**src/rtl/motor_pkg.sv**
```systemverilog
// Shared motor-control definitions: capture FSM state encodings and the
// 3-bit speed-state codes used by the motor FSM, display decoders and capture.
package motor_pkg;

    typedef enum logic [1:0] {
        ST_IDLE  = 2'd0,
        ST_HIGH  = 2'd1,
        ST_LOW   = 2'd2,
        ST_STUCK = 2'd3
    } cap_state_t;

    localparam logic [2:0] PWM_STATE_0   = 3'd0;
    localparam logic [2:0] PWM_STATE_25  = 3'd1;
    localparam logic [2:0] PWM_STATE_50  = 3'd2;
    localparam logic [2:0] PWM_STATE_75  = 3'd3;
    localparam logic [2:0] PWM_STATE_100 = 3'd4;

endpackage

```
**src/rtl/pwm_sync_edge.sv**
```systemverilog
// Two-flop synchronizer for an asynchronous level plus a third flop for
// single-cycle rise/fall strobes on the synchronized signal.
module pwm_sync_edge (
    input  logic i_clk,
    input  logic i_reset,
    input  logic i_din,
    output logic o_level,
    output logic o_rise,
    output logic o_fall
);

    // [0],[1] form the synchronizer; [2] is the previous synchronized value
    logic [2:0] sync_reg;

    always_ff @(posedge i_clk or negedge i_reset) begin
        if (!i_reset) begin
            sync_reg <= 3'b000;
        end else begin
            sync_reg <= {sync_reg[1:0], i_din};
        end
    end

    assign o_level = sync_reg[1];
    assign o_rise  = sync_reg[1] & ~sync_reg[2];
    assign o_fall  = ~sync_reg[1] & sync_reg[2];

endmodule

```
**src/rtl/pwm_duty_capture.sv**
```systemverilog
// Measures high time and period of a PWM line, quantizes the duty to the
// motor speed-state code and flags a line with no rising edge for TIMEOUT cycles.
module pwm_duty_capture
    import motor_pkg::*;
#(
    parameter int CNT_W   = 16,
    parameter int TIMEOUT = 2048
) (
    input  logic             i_clk,
    input  logic             i_reset,
    input  logic             i_pwm,
    output logic [CNT_W-1:0] o_high_cnt,
    output logic [CNT_W-1:0] o_period_cnt,
    output logic             o_valid,
    output logic [2:0]       o_pwm_state,
    output logic             o_timeout
);

    localparam int               IDLE_W   = $clog2(TIMEOUT + 1);
    localparam logic [IDLE_W-1:0] IDLE_MAX = IDLE_W'(TIMEOUT);
    localparam logic [IDLE_W-1:0] IDLE_HIT = IDLE_W'(TIMEOUT - 1);
    localparam logic [CNT_W-1:0]  CNT_MAX  = {CNT_W{1'b1}};
    localparam logic [CNT_W-1:0]  CNT_ONE  = CNT_W'(1);
    localparam int               Q_W      = CNT_W + 3;

    logic s_pwm;
    logic s_rise;
    logic s_fall;

    pwm_sync_edge u_sync (
        .i_clk   (i_clk),
        .i_reset (i_reset),
        .i_din   (i_pwm),
        .o_level (s_pwm),
        .o_rise  (s_rise),
        .o_fall  (s_fall)
    );

    cap_state_t        state_reg;
    logic [CNT_W-1:0]  hi_cnt_reg;
    logic [CNT_W-1:0]  lo_cnt_reg;
    logic [IDLE_W-1:0] idle_cnt_reg;

    logic [CNT_W-1:0] hi_inc;
    logic [CNT_W-1:0] lo_inc;
    logic [CNT_W:0]   period_sum;
    logic [CNT_W-1:0] period_sat;
    logic             stuck_hit;

    assign hi_inc     = (hi_cnt_reg == CNT_MAX) ? hi_cnt_reg : hi_cnt_reg + CNT_ONE;
    assign lo_inc     = (lo_cnt_reg == CNT_MAX) ? lo_cnt_reg : lo_cnt_reg + CNT_ONE;
    assign period_sum = {1'b0, hi_cnt_reg} + {1'b0, lo_cnt_reg};
    assign period_sat = period_sum[CNT_W] ? CNT_MAX : period_sum[CNT_W-1:0];

    // Fires on the edge where idle_cnt becomes TIMEOUT, so the flag rises
    // exactly TIMEOUT cycles after the last rise was seen.
    assign stuck_hit = !s_rise && (state_reg != ST_STUCK) && (idle_cnt_reg == IDLE_HIT);

    // Quantizer: duty*8 compared against odd multiples of the period gives
    // round-to-nearest quarter with ties rounding up.
    logic [Q_W-1:0] h8;
    logic [Q_W-1:0] p_ext;
    logic [3:0]     ge;
    logic [2:0]     quant_next;

    assign h8    = {hi_cnt_reg, 3'b000};
    assign p_ext = {3'b000, period_sat};

    generate
        for (genvar gi = 0; gi < 4; gi++) begin : g_thresh
            logic [Q_W-1:0] thr;
            assign thr    = p_ext * Q_W'(2 * gi + 1);
            assign ge[gi] = (h8 >= thr);
        end
    endgenerate

    always_comb begin
        quant_next = PWM_STATE_0;
        for (int k = 0; k < 4; k++) begin
            quant_next = quant_next + {2'b00, ge[k]};
        end
    end

    always_ff @(posedge i_clk or negedge i_reset) begin
        if (!i_reset) begin
            state_reg    <= ST_IDLE;
            hi_cnt_reg   <= '0;
            lo_cnt_reg   <= '0;
            idle_cnt_reg <= '0;
            o_high_cnt   <= '0;
            o_period_cnt <= '0;
            o_valid      <= 1'b0;
            o_pwm_state  <= PWM_STATE_0;
            o_timeout    <= 1'b0;
        end else begin
            o_valid <= 1'b0;

            if (s_rise) begin
                idle_cnt_reg <= '0;
            end else if (idle_cnt_reg != IDLE_MAX) begin
                idle_cnt_reg <= idle_cnt_reg + 1'b1;
            end

            if (stuck_hit) begin
                state_reg    <= ST_STUCK;
                hi_cnt_reg   <= '0;
                lo_cnt_reg   <= '0;
                o_timeout    <= 1'b1;
                o_high_cnt   <= '0;
                o_period_cnt <= '0;
                o_pwm_state  <= s_pwm ? PWM_STATE_100 : PWM_STATE_0;
            end else begin
                case (state_reg)
                    ST_IDLE: begin
                        hi_cnt_reg <= '0;
                        lo_cnt_reg <= '0;
                        if (s_rise) begin
                            state_reg  <= ST_HIGH;
                            hi_cnt_reg <= CNT_ONE;
                        end
                    end
                    ST_HIGH: begin
                        if (s_fall) begin
                            state_reg  <= ST_LOW;
                            lo_cnt_reg <= CNT_ONE;
                        end else if (s_pwm) begin
                            hi_cnt_reg <= hi_inc;
                        end
                    end
                    ST_LOW: begin
                        if (s_rise) begin
                            o_high_cnt   <= hi_cnt_reg;
                            o_period_cnt <= period_sat;
                            o_pwm_state  <= quant_next;
                            o_valid      <= 1'b1;
                            state_reg    <= ST_HIGH;
                            hi_cnt_reg   <= CNT_ONE;
                            lo_cnt_reg   <= '0;
                        end else begin
                            lo_cnt_reg <= lo_inc;
                        end
                    end
                    ST_STUCK: begin
                        o_pwm_state <= s_pwm ? PWM_STATE_100 : PWM_STATE_0;
                        if (s_rise) begin
                            state_reg  <= ST_HIGH;
                            hi_cnt_reg <= CNT_ONE;
                            lo_cnt_reg <= '0;
                            o_timeout  <= 1'b0;
                        end
                    end
                    default: state_reg <= ST_IDLE;
                endcase
            end
        end
    end

endmodule

```
**config.mk**
```make
export PLATFORM = ihp-sg13g2
export DESIGN_NAME = pwm_duty_capture
export DESIGN_NICKNAME = d
export VERILOG_FILES = /design/src/rtl/motor_pkg.sv /design/src/rtl/pwm_sync_edge.sv /design/src/rtl/pwm_duty_capture.sv
export SDC_FILE = /design/constraint.sdc
export NUM_CORES = 1
export LEC_CHECK = 0
export ABC_AREA = 1
export BUFFER_PORTS_ARGS = -buffer_cell sg13g2_buf_2
export CAP_MARGIN = 40
export CORE_ASPECT_RATIO = 1.75
export CORE_UTILIZATION = 50
export CTS_BUF_LIST = sg13g2_buf_8
export DETAILED_ROUTE_END_ITERATION = 12
export PLACE_DENSITY = 0.77
export REMOVE_ABC_BUFFERS = 1
export SLEW_MARGIN = 20
export SYNTH_ARGS = -nofsm -noshare
export SYNTH_HDL_FRONTEND = slang
export SYNTH_HIERARCHICAL = 1
export SYNTH_SLANG_ARGS = --single-unit
export TNS_END_PERCENT = 50
```
**constraint.sdc**
```tcl
create_clock -name i_clk -period 4.03 [get_ports i_clk]
set_input_delay 0.403 -clock i_clk [delete_from_list [all_inputs] [get_ports i_clk]]
set_output_delay 0.403 -clock i_clk [all_outputs]
set_load 0.01 [all_outputs]
```
==> results.txt, run 1 <==
The flow ran to the end, but the final reports show violations. The final reports fail on max-fanout violations, negative setup slack. The total power per unit cell area is a little over 200 nW/µm². The number of maximum-capacitance violations came out at 0. The maximum clock rate came out at 246.9 MHz. The share of cell area taken by muxes after synthesis is 0.

The remaining antenna violation count after routing is 0. The final routed DRC violation total is 0. Among all flip-flop cells after synthesis, the most frequent one is sg13g2_dfrbpq_1. The die covers between 30000 and 40000 µm². After technology mapping, the gate count stands at ~1200. The share of synthesized cell area in and, or, nand and nor gates is 0.3719. In the finished design, the share of the clock period the worst path needs comes to 1.005. The number of hold-repair buffers added at the cts stage is 0.

The cell chosen for the clock root is sg13g2_buf_8. The total wire length came out at slightly below 30000 µm. The flop-to-flop setup slack is -0.02 ns. The final worst setup slack is -0.02067 ns. The flow inserted 0 tap cells. In this run, the number of DRC markers left after iteration 0 of detailed routing was 539. 40 I/O pins were placed. Measured along the x axis, the die boundary spans 158.6 µm. In the final design database the tool counted between 1000 and 1500 nets. The worst setup path endpoint is o_pwm_state[2]$_DFFE_PN0P_. The maximum number of pins on one net before global-route repair came out at 17.

The sequential share of the synthesized area came out at 0.3151. Setup repair after global routing could not meet its margin everywhere. The worst-case setup slack after placement is -0.1483 ns.

The most frequently used cell type in the post-synthesis netlist is sg13g2_nand2_1. The initial antenna violation count is 0. The number of synthesis warnings is 4.

The instance count on the critical path came out at 49. The worst-case reg-to-reg path depth is about 50. The post-synthesis register bit count came out at 86.

The sink count of the clock tree is 86. The number of antenna diodes came out at 0. The worst setup path is of the flop to flop kind. The unique cell type count in the Yosys netlist came out at 31. The routed wire length per instance came out at 22.22 µm. The total clock buffers created by CTS came out at 17.

The critical path startpoint is hi_cnt_reg[2]$_DFFE_PN0P_. The end of the worst register-to-register path is o_pwm_state[2]$_DFFE_PN0P_. The number of cells in the finished layout apart from fillers came out at ~1300.

The final-layout setup total negative slack is -0.04075 ns. The maximum fanout along the worst path came out at 7. The count of endpoints failing setup in the final report is 2. The top-area cell type share of the netlist area is 0.3151. The critical path contains buffers and inverters numbering 4 combined. The fraction of the mapped netlist area in compound gates came out at 0.1458. The via density per instance is 6.081. Global routing finished with a remaining overflow of 0. The number of max-fanout violations in the final report came out at 1.

The floorplan has between 50 and 60 rows. The most numerous cell type found on the critical path is sg13g2_nand2_2. The H-tree was split into 4 levels. After synthesis, the most frequently instantiated cells are 245 x sg13g2_nand2_1, 138 x sg13g2_inv_1, 136 x sg13g2_nor2_1. The clock-pin slew reported for the worst setup and hold paths after clock tree synthesis is roughly 0.040 ns. The slew of the pin with the lowest slew margin is roughly 0.54 ns. The relative max-transition margin came out at 0.7858. The startpoint of the lowest-slack register-to-register path is hi_cnt_reg[2]$_DFFE_PN0P_. The growth of design area from synthesis to finish is 11.29%. The placeable core area is about 26000 µm². The number of slew-limit violations in the final report came out at 0. The critical path capture point type is a flop. In this run, placement finished with an instance count of approximately 1200. The number of global-route vias before repair came out at 7166. The worst setup path is launched from a flop. The global-route wire length before repair is approximately 45000 µm. By area the synthesized netlist is led by sg13g2_dfrbpq_1 32%, sg13g2_nand2_1 13%, sg13g2_nor2_1 7.4%, sg13g2_o21ai_1 6.4%, sg13g2_inv_1 5.6%. The number of port buffers is 39.

The maximum buffer depth of the clock tree came out at 2. The shortest period the worst path allows is 4.051 ns. The data required time of the worst path is 4.13 ns.

Clock latency on the worst-skew pair, taken at its later pin, is between 0.2 and 0.25 ns. At the end of routability-driven placement, the weighted congestion stood at 0.4930. The floorplan die height came out at roughly 250 µm. sg13g2_dfrbpq_1 takes more of the synthesized area than any other cell.

Among all stages on the critical path, the largest delay is contributed by sg13g2_dfrbpq_1. The HPWL reported at the end of detailed placement came out at between 20000 and 25000 µm. The leakage component of the power came out at approximately 760 nW. For this run, the total global-route usage over all layers was measured as 0.09738. On the final layout, the worst hold slack is 0.1979 ns. The endpoint arrival time on the critical path came out at roughly 4.2 ns. The type of the worst min-delay path is flop to flop. The XOR/XNOR share of the synthesized area is 0.07708.

Across the routed clock network, the largest skew measured is 0.007564 ns. The mean instance size in the synthesized netlist came out at around 12 µm². After synthesis, the largest family of logic cells by area is simple AND/OR/NAND/NOR gates.

The area of the mapped netlist came out at 13370 µm². The initial utilization of the core area, before any placement, comes to 0.5121. The worst ir drop on vdd is 5479 µV.

TritonCTS built the clock tree. The highest cell delay on the worst timing path came out at 0.22 ns. The share of cells above drive strength 1 is 0.1206. The final hold violation count is 0. The first-pass iteration count of the detailed router is 5. The kind of cell with the highest combined delay along the critical path is simple AND/OR/NAND/NOR gates. The vias after detailed routing came out at roughly 8000.
## kinds of logic (layout without fill, tap and decap cells)
group	after synthesis	count (layout)
compound gates	203	203
xor+xnor	71	71
buf+inv	187	342
flops	86	86
simple gates	608	608
## layout by cell type, fill, tap and decap left out, types with 11 or more instances in the layout
cell type / Yosys / final
sg13g2_nand2_2: 44 / 56
sg13g2_o21ai_1: 94 / 94
sg13g2_a22oi_1: 28 / 28
sg13g2_nor2_1: 136 / 132
sg13g2_xor2_1: 35 / 35
sg13g2_nand2_1: 245 / 233
sg13g2_buf_2: 6 / 48
sg13g2_buf_8: 1 / 19
sg13g2_buf_1: 27 / 114
sg13g2_xnor2_1: 36 / 36
sg13g2_nand2b_1: 44 / 44
sg13g2_nor3_1: 16 / 16
sg13g2_inv_1: 138 / 148
sg13g2_and2_1: 12 / 12
sg13g2_a21oi_1: 68 / 67
sg13g2_nor2_2: 7 / 11
sg13g2_nand3_1: 74 / 74
sg13g2_dfrbpq_1: 86 / 84
## worst register-to-register path: cells and delay by family (launching register included)
family          cells  stage delay (ns)
buf+inv             4             0.38
simple gates       40             2.72
compound gates      2             0.11
flops               1             0.22
xor+xnor            3             0.48
## stage by stage
step,area [µm²],power (mW),utilization
after detailed placement,13970,2.421,0.5352
after global routing,14880,3.240,0.5699
after floorplan,12990,2.077,-
after global placement,13970,2.412,0.5352
final,14880,3.044,0.5699
after CTS,14540,3.000,0.5566
## power by group
part | internal, mW | total (mW) | switching (mW)
clock | 0.315 | 0.570 | 0.254
sequential | 1.27 | 1.30 | 0.0335
combinational | 0.426 | 1.17 | 0.748
## layout make-up
cell class / instances / area (µm²)
Timing Repair Buffer: 167 / 1354
Sequential cell: 86 / 4217
Fill cell: 1557 / 11230
Inverter: 148 / 831.0
Clock inverter: 10 / 54.43
Multi-Input combinational cell: 882 / 8025
Clock buffer: 17 / 401.0
## worst min path at each step
stage	start	to	slack, ns	cells past startpoint
after floorplan	u_sync/sync_reg[0]$_DFF_PN0_	u_sync/sync_reg[1]$_DFF_PN0_	0.18	0
after global placement	u_sync/sync_reg[0]$_DFF_PN0_	u_sync/sync_reg[1]$_DFF_PN0_	0.18	0
after detailed placement	u_sync/sync_reg[0]$_DFF_PN0_	u_sync/sync_reg[1]$_DFF_PN0_	0.18	0
after CTS	u_sync/sync_reg[0]$_DFF_PN0_	u_sync/sync_reg[1]$_DFF_PN0_	0.20	0
after global routing	u_sync/sync_reg[0]$_DFF_PN0_	u_sync/sync_reg[1]$_DFF_PN0_	0.21	0
final	u_sync/sync_reg[0]$_DFF_PN0_	u_sync/sync_reg[1]$_DFF_PN0_	0.20	0
## timing repair
item	4_1_cts	5_1_grt
gates resized for setup	4	27
endpoints found under the setup margin	3	3
pin swaps	8	30
setup buffers	11	33
## layer usage
| layer | routed length, µm | GRT usage | part of all wire | up-vias |
|---|---|---|---|---|
| Metal1 | - | - | - | 4071 |
| Metal2 | 16210 | 0.2914 | 0.56 | 3458 |
| Metal3 | 9716 | 0.1148 | 0.33 | 433 |
| Metal4 | 3180 | 0.008756 | 0.11 | 4 |
| Metal5 | 3 | 0 | 0.00010 | - |
Note: power is estimated with default switching activity, not from simulation.
==> inputs of run 2 (changes only) <==
Settings changed: CORE_UTILIZATION 50 to 55, PLACE_DENSITY 0.77 to 0.83, REMOVE_ABC_BUFFERS 1 to unset.
Clock period 4.03 ns to 4.8 ns, I/O delays scaled along.
==> run 2 against run 1 <==
Via count shrank 1.7%. Critical path depth grew 2. The run ends with max-fanout violations unresolved. Register-to-register slack gained 0.44 ns. Non-clock buffer count shrank 77. Largest power group unchanged. Hold slack lost 0.0048 ns. Setup slack gained 0.44 ns. Power shrank 19%. Global-route usage grew 0.78 points. Combinational power shrank 22%. Cell area shrank 4.8%. Wire length shrank 2.5%. Critical path type unchanged. Clock skew grew 0.0033 ns.
==> results.txt, run 2 (same netlist as run 1, synthesis figures left out) <==
The flow ran to the end, but the final reports show violations. The checks that failed: max-fanout violations. The number of cells traversed by the worst hold path came out at 0 (unchanged). The HPWL reported at the end of detailed placement came out at 23260 µm (+0.86%). The leakage component of the power came to 665.5 nW (-12%). The library cells used most frequently in the layout, excluding fill and tap cells, are 245 x sg13g2_nand2_1, 148 x sg13g2_inv_1, 136 x sg13g2_nor2_1, 94 x sg13g2_o21ai_1, 86 x sg13g2_dfrbpq_1.

The post-route core utilization is 0.5905 (+0.02058). The final weighted congestion of routability-driven global placement is 0.4927 (about the same). The final hold slack is 0.1931 ns (-0.004800 ns). The total power per unit cell area came out at 174.6 nW/µm² (-15%). The first-pass iteration count of the detailed router came out at 5 (unchanged).

The number of hold-repair buffers added at the cts stage came out at 0 (unchanged). The remaining antenna violation count after routing is 0 (unchanged). The number of global-route vias before repair came out at 7067 (-1.4%). The worst-case reg-to-reg path depth was 51 (+4.1%).

The horizontal die dimension was 152.9 µm (-3.6%). The net count of the finished layout is 1228 (-5.9%). The share of cells above drive strength 1 came out at 0.09976 (-0.02085).

The maximum number of pins on one net before global-route repair came to 17 (unchanged). The slew of the pin with the lowest slew margin came out at 0.5384 ns (+0.001281 ns). The final routed DRC violation total came to 0 (unchanged). The placeable core area is 24000 µm² (-8.1%). The total power consumption of the routed design came out at 2.475 mW (-19%).

The cell type of the slowest stage on the worst timing path is sg13g2_dfrbpq_1. The maximum clock rate is 228.2 MHz (-7.6%). The worst ir drop on vdd was 9756 µV (+78%).

The routed wire length per instance is 23.01 µm (+3.6%). The overall die area was 36880 µm² (-7.5%). The data required time of the worst path came to 4.90 ns (+0.77 ns). The final global-route overflow total came to 0 (unchanged). The later-pin clock latency in the skew report is 0.23 ns (about the same). The initial antenna violation count came out at 0 (unchanged).

The worst setup path is captured at a flop. The number of maximum-capacitance violations came out at 0 (unchanged). The cell chosen for the clock root is sg13g2_buf_8.

The global-route wire length before repair came out at 45010 µm (-0.68%). Leaving out fill and tap cells, the most frequent cell in the layout is sg13g2_nand2_1. The net count after synthesis came out at 1158. TritonCTS built the clock tree. The total area of sequential cells is 4213 µm² (about the same). By instance count, the cell type seen most on the critical path is sg13g2_nand2_2. The total number of tap cells came out at 0 (unchanged). The number of port buffers came out at 39 (unchanged). The number of max-fanout violations in the final report is 1 (unchanged). The kind of critical path is flop to flop.

The maximum buffer depth of the clock tree is 2 (unchanged). The global routing usage summed across all routing layers came to 0.1052 (+0.007818). The number of cells upsized or downsized after cts is 0 (-4). The via density per instance is 6.350 (+4.4%).

The total clock buffers created by CTS came out at 17 (unchanged). The shortest period the worst path allows is 4.383 ns (+0.3322 ns). The final-layout setup total negative slack is 0 ns (+0.04075 ns). The number of fill cells came out at 1408 (-9.6%).

The endpoint arrival time on the critical path came to 4.49 ns (+0.34 ns). The highest cell delay on the worst timing path was 0.25 ns (+0.03 ns). The final hold violation count came out at 0 (unchanged). The area occupied by multi-input gates came out at 7954 µm² (-0.88%). Setup repair after global routing left no endpoint under its margin.

The top-level port count is 40 (unchanged). The total wire length is 28370 µm (-2.5%). The setup clock skew after layout came to 0.01085 ns (+0.003285 ns).

The number of placement rows came out at 54 (-3.6%). The clock-pin slew reported for the worst setup and hold paths after clock tree synthesis is 0.03 ns (about the same). The number of antenna diodes is 0 (unchanged).

The share of the clock period used by the worst path after layout came out at 0.9131 (-0.09204). Relative to the synthesized area, the layout overhead comes to 5.997%. The sink count of the clock tree is 86 (unchanged). The buffer count from post-CTS setup fixing is 0 (-11).

The vias after detailed routing came out at 7830 (-1.7%). The relative max-transition margin is 0.7853 (about the same). The count of endpoints failing setup in the final report came out at 0 (-2).

The initial core utilization was 0.5571 (+0.04498). The number of violations reported at the end of detailed-routing iteration 0 is 564 (+4.6%). The nature of the critical path startpoint is a flop. The type of the worst min-delay path is flop to flop.

The maximum level of the CTS H-tree is 4 (unchanged). The floorplan die height is 241.3 µm (-4.0%). The maximum fanout along the worst path came out at 8 (+1).

The number of slew-limit violations in the final report came out at 0 (unchanged).
-- run 2: path summary, 6_finish.rpt --
kind | endpoint | slack [ns] | start
max in group asynchronous | o_period_cnt[12]$_DFFE_PN0P_ | 3.19 | i_reset
min in group asynchronous | o_high_cnt[6]$_DFFE_PN0P_ | 0.64 | i_reset
max | o_pwm_state[2]$_DFFE_PN0P_ | 0.42 | lo_cnt_reg[0]$_DFFE_PN0P_
max reg2reg | o_pwm_state[2]$_DFFE_PN0P_ | 0.42 | lo_cnt_reg[0]$_DFFE_PN0P_
min reg2reg | u_sync/sync_reg[1]$_DFF_PN0_ | 0.19 | u_sync/sync_reg[0]$_DFF_PN0_
min | u_sync/sync_reg[1]$_DFF_PN0_ | 0.19 | u_sync/sync_reg[0]$_DFF_PN0_
-- run 2: routing by layer --
layer,track usage,wire (µm),vias up
Metal1,-,-,3916
Metal2,0.3122,15850,3475
Metal3,0.1237,9401,433
Metal4,0.01016,3084,6
Metal5,0,35,-
-- run 2: where the power goes --
| group | total, mW | switching, mW | internal (mW) |
|---|---|---|---|
| clock | 0.458 | 0.194 | 0.264 |
| sequential | 1.10 | 0.0378 | 1.06 |
| combinational | 0.916 | 0.599 | 0.317 |
-- run 2: layout make-up --
| type | instances | area share |
|---|---|---|
| clock buffer | 17 | 0.02829 |
| clock inverter | 10 | 0.003840 |
| inverter | 148 | 0.05837 |
| multi-input combinational | 882 | 0.5612 |
| sequential | 86 | 0.2972 |
| timing repair buffer | 90 | 0.05108 |
-- run 2: per-stage QoR --
stage / setup WS (ns) / std cells / area, µm²
after global routing: 0.08190 / 1233 / 14170
final: 0.4172 / 1233 / 14170
after global placement: 0.7198 / 1206 / 13720
after floorplan: 1.174 / 1155 / 13370
after CTS: 0.5051 / 1233 / 14170
after detailed placement: 0.5495 / 1206 / 13720
-- run 2: critical path: cells and delay by family, from the launching register on --
kind / cells / cell delay [ns]
AOI/OAI and AO/OA: 4 / 0.44
buffers and inverters: 2 / 0.25
DFF: 1 / 0.25
and+or+nand+nor: 45 / 3.31
==> inputs of run 3 (changes only) <==
Settings changed: MAX_ROUTING_LAYER set to Metal4.
==> run 3 against run 2 <==
The flow still finishes with violations (max-fanout violations). Sequential cell count did not move. Maximum frequency rose by 0.35%. Sequential power about the same. Sequential share of layout area is the same. Count of clock-buffer cells in the layout is the same.
==> results.txt, run 3 (same netlist as run 1, synthesis figures left out) <==
The net count after synthesis is 1158 (unchanged). The area of all placed cells without fillers came out at 14170 µm² (unchanged). The total wire length came out at 28460 µm (+0.30%). The total power per unit cell area is 174.5 nW/µm² (about the same).

The first-pass iteration count of the detailed router came out at 4 (-1). The number of global-route vias before repair is 7110 (+0.61%). The growth of design area from synthesis to finish is 5.997% (unchanged). The worst ir drop on vdd is 9738 µV (-0.19%). The top-level port count came out at 40 (unchanged). The total number of tap cells was 0 (unchanged).

The final weighted congestion of routability-driven global placement is 0.6089 (+24%). The maximum level of the CTS H-tree is 4 (unchanged). The number of fill cells was 1408 (unchanged). The later-pin clock latency in the skew report came out at 0.23 ns (about the same). The overall die area is 36880 µm² (unchanged). The cell with the most instances on the worst path is sg13g2_nand2_2. The area occupied by multi-input gates came out at 7954 µm² (unchanged).

The highest cell delay on the worst timing path came out at 0.24 ns (about the same). The start point of the worst min-delay path is u_sync/sync_reg[0]$_DFF_PN0_. The final global-route overflow total is 0 (unchanged).

The total area of sequential cells is 4213 µm² (unchanged). The setup clock skew after layout is 0.01187 ns (+0.001018 ns). The number of cells in the finished layout apart from fillers is 1233 (unchanged).

The remaining antenna violation count after routing was 0 (unchanged). The checks that failed: max-fanout violations. The number of slew-limit violations in the final report is 0 (unchanged). Setup repair after global routing left no endpoint under its margin. The count of endpoints failing setup in the final report is 0 (unchanged). The number of antenna diodes is 0 (unchanged). The final routed DRC violation total came out at 0 (unchanged). The leading cell type in the layout, fill and taps excluded is sg13g2_nand2_1. The maximum clock rate is 229.0 MHz (+0.35%). The maximum buffer depth of the clock tree was 2 (unchanged).

The number of port buffers is 39 (unchanged). The most critical setup path has its startpoint at lo_cnt_reg[0]$_DFFE_PN0P_. The worst register-to-register path begins at lo_cnt_reg[0]$_DFFE_PN0P_. The number of hold-repair buffers added at the cts stage came out at 0 (unchanged).

The nature of the critical path startpoint is a flop. The final-layout setup total negative slack was 0 ns (unchanged). The data required time of the worst path is 4.91 ns (about the same). The worst setup path is of the flop to flop kind. The global-route wire length before repair came out at 45060 µm (+0.11%). The worst setup path is captured at a flop.

The shortest period the worst path allows is 4.367 ns (-0.01546 ns). The share of cells above drive strength 1 came to 0.09976 (unchanged). The maximum fanout along the worst path is 8 (unchanged). The routed wire length per instance is 23.08 µm (+0.30%). The global routing usage summed across all routing layers is 0.1465 (+0.04129). The final worst setup slack came out at 0.4326 ns (+0.01546 ns). The number of max-fanout violations in the final report is 1 (unchanged). The vias after detailed routing is 7849 (+0.24%). The initial core utilization was 0.5571 (unchanged). The number of maximum-capacitance violations is 0 (unchanged). The run finished, with violations left. In this run the worst hold path is classified as flop to flop.

The number of cells upsized or downsized after cts is 0 (unchanged). The cell total after placement is 1206 (unchanged). The top cell types in the final layout, fill and taps aside, are 245 x sg13g2_nand2_1, 148 x sg13g2_inv_1, 136 x sg13g2_nor2_1, 94 x sg13g2_o21ai_1, 86 x sg13g2_dfrbpq_1. The horizontal die dimension came out at 152.9 µm (unchanged). The sink count of the clock tree came out at 86 (unchanged). TritonCTS built the clock tree. The number of violations reported at the end of detailed-routing iteration 0 came to 571 (+1.2%). The maximum number of pins on one net before global-route repair came out at 17 (unchanged). The HPWL reported at the end of detailed placement is 23260 µm (unchanged). The slowest stage of the critical path is the sg13g2_dfrbpq_1 cell. The endpoint arrival time on the critical path came out at 4.47 ns (-0.02 ns). The area of placed instances was 13720 µm² (unchanged). The via density per instance came to 6.366 (+0.24%). The number of placement rows is 54 (unchanged). In this run the clock root is driven by a sg13g2_buf_8.

The share of the clock period used by the worst path after layout came out at 0.9099 (-0.003221). The slew of the pin with the lowest slew margin came out at 0.5354 ns (-0.003038 ns). The initial antenna violation count was 0 (unchanged).

The worst-case setup slack after placement is 0.5495 ns (unchanged). The final hold violation count is 0 (unchanged). The leakage component of the power was 665.5 nW (unchanged). The floorplan die height came out at 241.3 µm (unchanged).

The clock-pin slew reported for the worst setup and hold paths after clock tree synthesis is 0.03 ns (about the same). The relative max-transition margin came out at 0.7865 (+0.001211). The buffer count from post-CTS setup fixing came out at 0 (unchanged).

The net count of the finished layout came out at 1228 (unchanged). The total clock buffers created by CTS is 17 (unchanged). The post-route core utilization is 0.5905 (unchanged). The placeable core area is 24000 µm² (unchanged).
==> run 3: cell counts in the layout (fill, tap and decap cells not counted) <==
Identical to the previous run, type by type.
==> run 3: power breakdown <==
| part | switching, mW | internal (mW) |
|---|---|---|
| sequential | 0.0373 | 1.06 |
| clock | 0.196 | 0.264 |
| combinational | 0.596 | 0.317 |
| total | 0.829 | 1.64 |
==> run 3: layout make-up <==
cell class	instances	area share
clock inverter	10	0.003840
multi-input combinational	882	0.5612
inverter	148	0.05837
clock buffer	17	0.02829
sequential	86	0.2972
timing repair buffer	90	0.05108
==> run 3: worst paths after layout <==
kind	endpoint	slack, ns	cells after the start
max	o_pwm_state[2]$_DFFE_PN0P_	0.43	51
min	u_sync/sync_reg[1]$_DFF_PN0_	0.19	0
max reg2reg	o_pwm_state[2]$_DFFE_PN0P_	0.43	51
min reg2reg	u_sync/sync_reg[1]$_DFF_PN0_	0.19	0
max in group asynchronous	o_period_cnt[12]$_DFFE_PN0P_	3.21	6
min in group asynchronous	o_high_cnt[6]$_DFFE_PN0P_	0.63	2
==> run 3: worst max-delay path, delay by kind of cell, from the launching register on <==
kind	cells	cell delay, ns
buf+inv	2	0.25
flops	1	0.24
compound gates	4	0.44
simple gates	45	3.32
==> run 3: through the flow <==
| step | power (mW) | hold slack (ns) |
|---|---|---|
| after detailed placement | 2.013 | 0.1850 |
| after global placement | 2.002 | 0.1918 |
| after global routing | 2.626 | 0.2116 |
| after floorplan | 1.781 | 0.1836 |
| final | 2.474 | 0.1935 |
| after CTS | 2.474 | 0.1944 |
==> run 3: layer usage <==
metal   track usage  wire length [µm]  vias to the layer above
Metal1            -                 -                     3910
Metal2       0.3120             15810                     3509
Metal3       0.1233              9521                      430
Metal4      0.01152              3129                        0
Metal5            -                 0                        -
